`src/rtl/fighter_attack_sequencer.sv`:
```
// ============================================================================
// Module      : fighter_attack_sequencer
// Description : Per-player punch / crouch-punch animation sequencer driving
//               sprite set, frame index, hitbox window and busy/done flags.
// Revision    : 1.0 - initial release
// ============================================================================
`default_nettype none

module fighter_attack_sequencer #(
    parameter int NUM_FRAMES     = 4,
    parameter int FRAME_W        = 2,
    parameter int HOLD_TICKS     = 3,
    parameter int ACTIVE_FIRST   = 1,
    parameter int ACTIVE_LAST    = 2,
    parameter int COOLDOWN_TICKS = 2
) (
    input  logic               Clk,
    input  logic               Reset_n,
    input  logic               frame_tick,
    input  logic               attack_req,
    input  logic               crouch,
    input  logic               hit_stun,
    output logic [1:0]         sprite_sel,
    output logic [FRAME_W-1:0] frame_idx,
    output logic               hitbox_active,
    output logic               busy,
    output logic               done
);

    localparam int HOLD_W = (HOLD_TICKS > 1) ? $clog2(HOLD_TICKS) : 1;
    localparam int CD_W   = (COOLDOWN_TICKS > 1) ? $clog2(COOLDOWN_TICKS) : 1;

    localparam logic [1:0] ST_IDLE     = 2'd0;
    localparam logic [1:0] ST_CROUCH   = 2'd1;
    localparam logic [1:0] ST_ATTACK   = 2'd2;
    localparam logic [1:0] ST_COOLDOWN = 2'd3;

    localparam logic [1:0] SEL_PUNCH        = 2'd2;
    localparam logic [1:0] SEL_CROUCH_PUNCH = 2'd3;

    localparam logic [FRAME_W-1:0] FRAME_LAST = FRAME_W'(NUM_FRAMES - 1);
    localparam logic [FRAME_W-1:0] ACT_FIRST  = FRAME_W'(ACTIVE_FIRST);
    localparam logic [FRAME_W-1:0] ACT_LAST   = FRAME_W'(ACTIVE_LAST);
    localparam logic [HOLD_W-1:0]  HOLD_LAST  = HOLD_W'(HOLD_TICKS - 1);
    localparam logic [CD_W-1:0]    CD_LAST    = CD_W'(COOLDOWN_TICKS - 1);

    logic [1:0]         state;
    logic [HOLD_W-1:0]  hold_cnt;
    logic [CD_W-1:0]    cd_cnt;
    logic               pending;

    logic [1:0]         state_nx;
    logic [HOLD_W-1:0]  hold_nx;
    logic [CD_W-1:0]    cd_nx;
    logic               pending_nx;
    logic [1:0]         sel_nx;
    logic [FRAME_W-1:0] frame_nx;
    logic               done_nx;
    logic               hitbox_nx;
    logic               busy_nx;

    // Rest pose (idle or crouch) as both a state and its sprite set.
    logic [1:0]         rest_sel;
    assign rest_sel = {1'b0, crouch};

    always_comb begin
        state_nx   = state;
        hold_nx    = hold_cnt;
        cd_nx      = cd_cnt;
        pending_nx = pending;
        sel_nx     = sprite_sel;
        frame_nx   = frame_idx;
        done_nx    = 1'b0;

        if (hit_stun) begin
            state_nx   = ST_COOLDOWN;
            cd_nx      = '0;
            hold_nx    = '0;
            frame_nx   = '0;
            pending_nx = 1'b0;
            sel_nx     = rest_sel;
        end else begin
            case (state)
                ST_IDLE, ST_CROUCH: begin
                    if (attack_req) begin
                        pending_nx = 1'b1;
                    end
                    if (frame_tick) begin
                        if (pending || attack_req) begin
                            state_nx   = ST_ATTACK;
                            frame_nx   = '0;
                            hold_nx    = '0;
                            pending_nx = 1'b0;
                            sel_nx     = crouch ? SEL_CROUCH_PUNCH : SEL_PUNCH;
                        end else begin
                            state_nx = rest_sel;
                            sel_nx   = rest_sel;
                        end
                    end
                end
                ST_ATTACK: begin
                    if (frame_tick) begin
                        if (hold_cnt != HOLD_LAST) begin
                            hold_nx = hold_cnt + 1'b1;
                        end else if (frame_idx != FRAME_LAST) begin
                            frame_nx = frame_idx + 1'b1;
                            hold_nx  = '0;
                        end else begin
                            state_nx = ST_COOLDOWN;
                            cd_nx    = '0;
                            hold_nx  = '0;
                            frame_nx = '0;
                            sel_nx   = rest_sel;
                            done_nx  = 1'b1;
                        end
                    end
                end
                default: begin
                    if (frame_tick) begin
                        sel_nx = rest_sel;
                        if (cd_cnt == CD_LAST) begin
                            state_nx = rest_sel;
                            cd_nx    = '0;
                        end else begin
                            cd_nx = cd_cnt + 1'b1;
                        end
                    end
                end
            endcase
        end

        // Registered flags are derived from the next state so they line up with frame_idx.
        hitbox_nx = (state_nx == ST_ATTACK) && (frame_nx >= ACT_FIRST) && (frame_nx <= ACT_LAST);
        busy_nx   = (state_nx == ST_ATTACK) || (state_nx == ST_COOLDOWN);
    end

    always_ff @(posedge Clk or negedge Reset_n) begin
        if (!Reset_n) begin
            state         <= ST_IDLE;
            hold_cnt      <= '0;
            cd_cnt        <= '0;
            pending       <= 1'b0;
            sprite_sel    <= 2'd0;
            frame_idx     <= '0;
            hitbox_active <= 1'b0;
            busy          <= 1'b0;
            done          <= 1'b0;
        end else begin
            state         <= state_nx;
            hold_cnt      <= hold_nx;
            cd_cnt        <= cd_nx;
            pending       <= pending_nx;
            sprite_sel    <= sel_nx;
            frame_idx     <= frame_nx;
            hitbox_active <= hitbox_nx;
            busy          <= busy_nx;
            done          <= done_nx;
        end
    end

endmodule

`default_nettype wire

```
`config.mk`:
```
export PLATFORM = ihp-sg13g2
export DESIGN_NAME = fighter_attack_sequencer
export DESIGN_NICKNAME = d
export VERILOG_FILES = /design/src/rtl/fighter_attack_sequencer.sv
export SDC_FILE = /design/constraint.sdc
export NUM_CORES = 1
export LEC_CHECK = 0
export BUFFER_PORTS_ARGS = -buffer_cell sg13g2_buf_2
export CORE_AREA = 18 18 81 84
export DETAILED_ROUTE_END_ITERATION = 6
export DIE_AREA = 0 0 99 102
export PLACE_DENSITY = 0.55
export SYNTH_ARGS = -nofsm -noshare
export SYNTH_HDL_FRONTEND = slang
export SYNTH_SLANG_ARGS = --single-unit
export TNS_END_PERCENT = 10
```
`constraint.sdc`:
```
create_clock -name Clk -period 1.15 [get_ports Clk]
set_input_delay 0.1725 -clock Clk [delete_from_list [all_inputs] [get_ports Clk]]
set_output_delay 0.1725 -clock Clk [all_outputs]
set_load 0.02 [all_outputs]
```
==> results.tsv, run 1 <==
metric	value	unit
grt_pass1_vias	541	
numCtsBuffers	3	
critical_path_required	1200	ps
fmax	0.980	GHz
finalSetupTns	0	ps
post-dp-hpwl	1.51	mm
status	completed	
synth_ff_type	dfrbpq_1	
ios	13	
worstSetupStartpointType	flip-flop	
ir_drop	4240	uV
finalSetupViolations	0	
gr-total-overflow	0	
ys_seq_elements	12	
drc	0	
leakagePower	174	nW
post-cts-setup-buffers	0	
min_path_cells	3	
die_w	99	um
grt_max_degree	9	
drive_gt1_frac	0.284	
slew_headroom	0.924	
routedWlPerCell	23.1	um
power.density	679	nW/um2
netlist_area	1140	um2
ys_types	24	
wirelength	1.88	mm
tightest_slew	189	ps
yosysSeqAreaShare	0.518	
grt_use_metal3	0.0494	
period_minus_slack	1020	ps
hold_violations	0	
min_delay_worst_endpoint	pending$_DFFE_PN0P_	
row_count	17	
ff2ff_setup_slack	130	ps
cp-end-kind	flip-flop	
hold_path_class	in -> reg	
synth_cells	63	
die_h	102	um
cts.sinks	12	
final_antenna_net_count	0	
path_max_fanout	4	
grt_first_pass_wirelength	3.33	mm
maxCapViolCount	0	
drv_fanout	0	
cts_tree	built	
finish.instance_area	1280	um2
multiInputGateArea	497	um2
timing.hold.ws	205	ps
core	4010	um2
antenna_found_initial	0	
viasPerCell	6.25	
initial_core_util	0.283	
h-tree-depth	1	
gp_congestion	0.457	
vias	506	
cts_resized	0	
placed_cell_area	1250	um2
busiest_layer	Metal2	
syn2layout_area_growth	12.5	%
syn-num-nets	69	
clock_latency	170	ps
skew	3.69	ps
syn-mean-instance-area	18.0	um2
reg2reg_to	hitbox_active$_DFF_PN0_	
num_tap_cells	0	
fill_cells	274	
worstHoldStart	attack_req	
io_buffers	12	
grt_usage	0.0306	
use_metal2	0.0752	
drv_slew	0	
critical_path_class	reg -> reg	
fin_crit_sh	0.887	
reg2reg_depth	5	
cts_hold_buf	0	
cts.path.max_buffers	2	
dieArea	10100	um2
yosys_warnings	1	
drtPass1Iterations	4	
r2r_start	hold_cnt[0]$_DFFE_PN0P_	
critical_path_arrival	1070	ps
path_clk_slew	70	ps
nNetsFinal	89	
clock-root-buffer	buf_2	
rsz0062_at_grt	false	
metal4_usage	0	
ff_latch_area	588	um2
n_antenna_cell	0	
drt_iter0_markers	57	
==> routing by layer <==
layer | wire (um) | up-vias
Metal2 | 953 | 234
Metal1 | - | 266
Metal5 | 0 | -
Metal3 | 889 | 6
Metal4 | 33 | 0
==> area by class of cell <==
type | count | area share
Sequential cell | 12 | 0.460
Multi-Input combinational cell | 45 | 0.389
Inverter | 5 | 0.0213
Timing Repair Buffer | 16 | 0.108
Clock buffer | 3 | 0.0213
==> through the flow <==
stage	instances	setup WS, ps	utilization	power, mW
2_1_floorplan	63	165	-	0.702
3_3_place_gp	78	114	0.312	0.743
3_5_place_dp	78	79.3	0.312	0.744
4_1_cts	81	122	0.319	0.875
5_1_grt	81	30.6	0.319	0.911
6_report	81	130	0.319	0.867
==> cells in the final DEF, fill, tap and decap left out <==
| cell type | netlist | layout |
|---|---|---|
| nor3_1 | 3 | 3 |
| nand2_2 | 1 | 1 |
| nor2b_1 | 2 | 2 |
| nor3_2 | 2 | 2 |
| mux2_2 | 1 | 1 |
| xnor2_1 | 1 | 1 |
| nand2b_1 | 2 | 2 |
| nor4_1 | 1 | 1 |
| dfrbpq_1 | 12 | 12 |
| nand3_1 | 4 | 4 |
| o21ai_1 | 3 | 3 |
| a22oi_1 | 2 | 2 |
| nand2_1 | 2 | 2 |
| or2_2 | 2 | 2 |
| a21oi_2 | 1 | 1 |
| nor2_1 | 3 | 3 |
| inv_1 | 5 | 5 |
| a21oi_1 | 6 | 6 |
| buf_1 | 0 | 4 |
| mux2_1 | 3 | 3 |
| or3_1 | 3 | 3 |
| nand2b_2 | 1 | 1 |
| buf_2 | 0 | 15 |
| nand3b_1 | 1 | 1 |
| a21o_1 | 1 | 1 |
==> synthesized netlist by cell type, types with 2 or more instances <==
master | instances | share of area
a21oi_1 | 6 | 0.048
a22oi_1 | 2 | 0.019
dfrbpq_1 | 12 | 0.52
inv_1 | 5 | 0.024
mux2_1 | 3 | 0.048
nand2_1 | 2 | 0.013
nand2b_1 | 2 | 0.016
nand3_1 | 4 | 0.032
nor2_1 | 3 | 0.019
nor2b_1 | 2 | 0.016
nor3_1 | 3 | 0.024
nor3_2 | 2 | 0.029
o21ai_1 | 3 | 0.024
or2_2 | 2 | 0.019
or3_1 | 3 | 0.034
==> registers in the layout, summed over array words and instances, names as in the netlist <==
register,flops
frame_idx,2
hold_cnt,2
sprite_sel,2
state,2
cd_cnt,1
done,1
hitbox_active,1
pending,1
==> worst max path at each step <==
| stage | start | end | slack [ps] | depth (start not counted) |
|---|---|---|---|---|
| 6_report | hold_cnt[0]$_DFFE_PN0P_ | hitbox_active$_DFF_PN0_ | 130 | 5 |
| 5_1_grt | hold_cnt[0]$_DFFE_PN0P_ | hitbox_active$_DFF_PN0_ | 30 | 5 |
| 4_1_cts | state[1]$_DFF_PN0_ | hitbox_active$_DFF_PN0_ | 120 | 5 |
| 3_5_place_dp | frame_tick | hitbox_active$_DFF_PN0_ | 80 | 6 |
| 3_3_place_gp | frame_tick | hitbox_active$_DFF_PN0_ | 110 | 6 |
| 2_1_floorplan | state[1]$_DFF_PN0_ | hitbox_active$_DFF_PN0_ | 170 | 5 |
==> cells by family after synthesis <==
kind of cell	count (synthesis)	synth area share
mux	4	0.0655
flops	12	0.518
buf+inv	6	0.0447
simple gates	27	0.244
xor+xnor	1	0.0128
compound gates	13	0.115
==> critical path: stages (launching register included) <==
cell and delay (ps):
dfrbpq_1 210, nand3b_1 190, nor3_2 130, mux2_2 200, xnor2_1 110, nor3_2 60
==> report_power, final <==
part           internal (mW)  switching (mW)  total (mW)
combinational         0.0522          0.0659       0.118
clock                 0.0523          0.0827       0.135
sequential             0.593          0.0215       0.614
total                  0.697           0.170       0.867
No activity file was read; power rests on OpenSTA's default activity.
==> run 2, diff against run 1 <==
--- a/config.mk
+++ b/config.mk
@@ -5,10 +5,11 @@
 export SDC_FILE = /design/constraint.sdc
 export NUM_CORES = 1
 export LEC_CHECK = 0
+export ABC_CLOCK_PERIOD_IN_PS = 1150
 export BUFFER_PORTS_ARGS = -buffer_cell sg13g2_buf_2
-export CORE_AREA = 18 18 81 84
+export CORE_AREA = 25 25 88 91
 export DETAILED_ROUTE_END_ITERATION = 6
-export DIE_AREA = 0 0 99 102
+export DIE_AREA = 0 0 113 116
 export PLACE_DENSITY = 0.55
 export SYNTH_ARGS = -nofsm -noshare
 export SYNTH_HDL_FRONTEND = slang
==> run 2 against run 1 <==
Net effect:
- sequential power about the same
- final cell count is 1.2% lower
- clock-buffer cell count stayed put
- wire length rose by 9.3%
- first-iteration DRC count shrank 33%
- final area fell by 0.57%
- via count down 1.4%
- critical path type unchanged
- largest cell class unchanged
==> results.tsv, run 2 (synthesized netlist as in run 1, its figures left out) <==
metric	value	unit
status	completed	
drc	0	
cts_hold_buf	0	
core	4010	um2
clock-root-buffer	buf_2	
reg2reg_to	hitbox_active$_DFF_PN0_	
slew_headroom	0.915	
drive_gt1_frac	0.288	
fill_cells	275	
fin_util	0.317	
grt_usage	0.0241	
final_antenna_net_count	0	
h-tree-depth	1	
grt_first_pass_wirelength	3.41	mm
ios	13	
cts.sinks	12	
drv_fanout	0	
cts_resized	0	
initial_core_util	0.283	
num_tap_cells	0	
fmax	0.975	GHz
wl_metal4	5	um
multiInputGateArea	497	um2
viasPerCell	6.24	
numCtsBuffers	3	
hold_violations	0	
skew	2.05	ps
syn2layout_area_growth	11.8	%
power_frac_seq	0.706	
swShare	0.199	
wirelength	2.05	mm
dieArea	13100	um2
wl_metal2	1.13	mm
cts.path.max_buffers	2	
drtPass1Iterations	4	
drt_iter0_markers	38	
hold_path_class	in -> reg	
row_count	17	
cp-end-kind	flip-flop	
die_w	113	um
metal3_length	911	um
critical_path_class	reg -> reg	
finalSetupViolations	0	
pwr-share-clk	0.158	
cp_cell_sequence	nand3b_1, nor3_2, mux2_2, xnor2_1, nor3_2	
n_antenna_cell	0	
die_h	116	um
internal-power	0.696	mW
io_buffers	12	
worstHoldStart	hit_stun	
path_max_fanout	4	
post-cts-setup-buffers	0	
final_common_cell	buf_2	
p_comb_frac	0.137	
top_layer_used	Metal5	
post-dp-hpwl	1.60	mm
nNetsFinal	88	
path_common_cell	nor3_2	
layout_common_cells	15 x buf_2, 12 x dfrbpq_1, 6 x a21oi_1, 5 x inv_1, 4 x nand3_1	
grt_pass1_vias	549	
rsz0062_at_grt	false	
r2r_start	hold_cnt[0]$_DFFE_PN0P_	
path_clk_slew	70	ps
grt_max_degree	9	
antenna_found_initial	0	
power.density	684	nW/um2
min_delay_worst_endpoint	done$_DFF_PN0_	
slowest_stage	dfrbpq_1	
cts_tree	built	
ir_drop	2670	uV
vias	499	
drv_slew	0	
period_minus_slack	1030	ps
finalSetupTns	0	ps
critical_path_arrival	1070	ps
p_sw	0.173	mW
ff2ff_setup_slack	120	ps
worstSetupStartpointType	flip-flop	
routedWlPerCell	25.6	um
tightest_slew	214	ps
reg2reg_depth	5	
gr-total-overflow	0	
fin_crit_sh	0.892	
leakagePower	175	nW
clock_latency	170	ps
min_path_cells	2	
gp_congestion	0.474	
slowest_delay	210	ps
maxCapViolCount	0	
critical_path_required	1200	ps
ff_latch_area	588	um2
==> run 2: cell count changes in the layout (fill, tap and decap cells not counted), sizes merged <==
cell,before,now
buf,19,18
==> run 2: how the worst max path moves through the flow <==
stage                         endpoint  cells past startpoint  slack [ps]                     from
5_1_grt        hitbox_active$_DFF_PN0_                      5          20  hold_cnt[0]$_DFFE_PN0P_
2_1_floorplan  hitbox_active$_DFF_PN0_                      5         170       state[1]$_DFF_PN0_
4_1_cts        hitbox_active$_DFF_PN0_                      5         120       state[1]$_DFF_PN0_
3_5_place_dp   hitbox_active$_DFF_PN0_                      6          80               frame_tick
6_report       hitbox_active$_DFF_PN0_                      5         120  hold_cnt[0]$_DFFE_PN0P_
3_3_place_gp   hitbox_active$_DFF_PN0_                      6         110               frame_tick
==> run 2: area by class of cell <==
class / count / share of cell area
multi-input combinational: 45 / 0.391
timing repair buffer: 15 / 0.103
inverter: 5 / 0.0214
sequential: 12 / 0.463
clock buffer: 3 / 0.0214
==> run 2: stage by stage <==
stage / power [mW] / worst slack (ps) / instance area [um2] / hold slack (ps) / instances
detailed placement: 0.743 / 83.5 / 1240 / 303 / 77
CTS: 0.875 / 125 / 1270 / 184 / 80
floorplan: 0.702 / 165 / 1140 / 270 / 63
global route: 0.906 / 19.6 / 1270 / 184 / 80
finish: 0.869 / 125 / 1270 / 197 / 80
global placement: 0.743 / 113 / 1240 / 299 / 77
==> run 2: per-layer routing <==
layer	vias to the layer above	global-route usage
Metal2	227	0.0598
Metal4	2	0
Metal1	266	-
Metal3	4	0.0386
Metal5	-	0
==> run 2: power groups by stage <==
stage,Combinational (mW),Clock [mW],Sequential (mW)
6_report,0.119,0.137,0.613
5_1_grt,0.135,0.155,0.616
4_1_cts,0.120,0.143,0.613
3_5_place_dp,0.119,0,0.624
3_3_place_gp,0.117,0,0.625
2_1_floorplan,0.0753,0,0.627
==> run 2: critical path: cells and delay by family, from the launching register on <==
family / cells / cell delay [ps]
mux: 1 / 200
simple gates: 3 / 370
flops: 1 / 210
xor+xnor: 1 / 110
==> run 3, diff against run 2 <==
--- a/config.mk
+++ b/config.mk
@@ -8,6 +8,7 @@
 export ABC_CLOCK_PERIOD_IN_PS = 1150
 export BUFFER_PORTS_ARGS = -buffer_cell sg13g2_buf_2
 export CORE_AREA = 25 25 88 91
+export CTS_BUF_LIST = sg13g2_buf_4 sg13g2_buf_8 sg13g2_buf_16
 export DETAILED_ROUTE_END_ITERATION = 6
 export DIE_AREA = 0 0 113 116
 export PLACE_DENSITY = 0.55
==> run 3 against run 2 <==
Net effect:
- clock power rose by 36%
- register-to-register slack about the same
- final area up 1.3%
- non-clock buffer count unchanged
- critical path depth did not move
- critical endpoint unchanged
- global-route usage about the same
- clock skew grew 0.69 ps
- final cell count stayed put
- largest cell class unchanged
==> results.tsv, run 3 (synthesized netlist as in run 1, its figures left out) <==
metric	value	unit
status	completed	
tightest_slew	214	ps
drive_gt1_frac	0.288	
cts.sinks	12	
finalSetupViolations	0	
ios	13	
clock_latency	170	ps
path_max_fanout	4	
leakagePower	174	nW
post-cts-setup-buffers	0	
fill_cells	271	
period_minus_slack	1030	ps
cts_tree	built	
h-tree-depth	1	
cts_hold_buf	0	
drc	0	
critical_path_class	reg -> reg	
cts_resized	0	
die_w	113	um
gr-total-overflow	0	
routedWlPerCell	26.0	um
finalSetupTns	0	ps
dieArea	13100	um2
drv_slew	0	
clock-root-buffer	buf_4	
cts.path.max_buffers	2	
critical_path_arrival	1070	ps
grt_max_degree	9	
die_h	116	um
maxCapViolCount	0	
drtPass1Iterations	2	
grt_usage	0.0246	
antenna_found_initial	0	
cp-end-kind	flip-flop	
vias	502	
row_count	17	
skew	2.74	ps
core	4010	um2
hold_path_class	in -> reg	
post-dp-hpwl	1.60	mm
io_buffers	12	
gp_congestion	0.474	
drv_fanout	0	
n_antenna_cell	0	
power.density	716	nW/um2
fin_crit_sh	0.894	
layout_common_cells	12 x dfrbpq_1, 12 x buf_2, 6 x a21oi_1, 5 x inv_1, 4 x nand3_1	
viasPerCell	6.28	
hold_violations	0	
fin_util	0.321	
worstSetupStartpointType	flip-flop	
grt_first_pass_wirelength	3.42	mm
num_tap_cells	0	
path_clk_slew	50	ps
wirelength	2.08	mm
final_antenna_net_count	0	
ir_drop	2540	uV
syn2layout_area_growth	13.3	%
nNetsFinal	88	
critical_path_required	1200	ps
fmax	0.973	GHz
numCtsBuffers	3	
slew_headroom	0.915	
rsz0062_at_grt	false	
drt_iter0_markers	34	
grt_pass1_vias	549	
initial_core_util	0.283	
==> run 3: cell types whose count changed in the layout (fill, tap and decap cells not counted) <==
cell   change
buf_4      +3
buf_2      -3
==> run 3: worst paths after layout <==
kind                                         start                      end  slack (ps)  depth (start not counted)
hold / removal                            hit_stun           done$_DFF_PN0_         200                          2
max in group asynchronous                  Reset_n       cd_cnt$_DFFE_PN0P_         660                          2
hold reg to reg                pending$_DFFE_PN0P_      pending$_DFFE_PN0P_         320                          2
setup reg to reg           hold_cnt[0]$_DFFE_PN0P_  hitbox_active$_DFF_PN0_         120                          5
setup / recovery           hold_cnt[0]$_DFFE_PN0P_  hitbox_active$_DFF_PN0_         120                          5
min in group asynchronous                  Reset_n   frame_idx[1]$_DFF_PN0_         230                          1
==> run 3: worst max-delay path, cell delays in order, from the launching register on <==
cell	delay [ps]
dfrbpq_1	200
nand3b_1	200
nor3_2	130
mux2_2	200
xnor2_1	110
nor3_2	60
==> run 3: metal layers <==
layer | GRT usage | wire [um] | vias to the layer above | share of wire
Metal1 | - | - | 266 | -
Metal2 | 0.0598 | 1120 | 232 | 0.54
Metal3 | 0.0403 | 943 | 4 | 0.45
Metal4 | 0 | 15 | 0 | 0.0072
Metal5 | 0 | 0 | - | 0
==> run 3: report_power, final <==
| group | total [mW] | switching, mW | internal [mW] |
|---|---|---|---|
| sequential | 0.617 | 0.0210 | 0.596 |
| clock | 0.186 | 0.0893 | 0.0961 |
| combinational | 0.119 | 0.0671 | 0.0517 |
==> run 3: area by class of cell <==
class | count | area (um2) | share of cell area
clock buffer | 3 | 43.5 | 0.0339
inverter | 5 | 27.2 | 0.0212
multi-input combinational | 45 | 497 | 0.386
sequential | 12 | 588 | 0.457
timing repair buffer | 15 | 131 | 0.102
==> run 3: per-stage QoR <==
| step | instance area, um2 | setup slack (ps) | hold slack, ps | total power [mW] | cells |
|---|---|---|---|---|---|
| after floorplan | 1140 | 165 | 270 | 0.702 | 63 |
| after global placement | 1240 | 113 | 299 | 0.743 | 77 |
| after detailed placement | 1240 | 83.5 | 303 | 0.743 | 77 |
| after CTS | 1290 | 134 | 186 | 0.926 | 80 |
| after global routing | 1290 | 27.7 | 192 | 0.960 | 80 |
| final | 1290 | 122 | 200 | 0.921 | 80 |
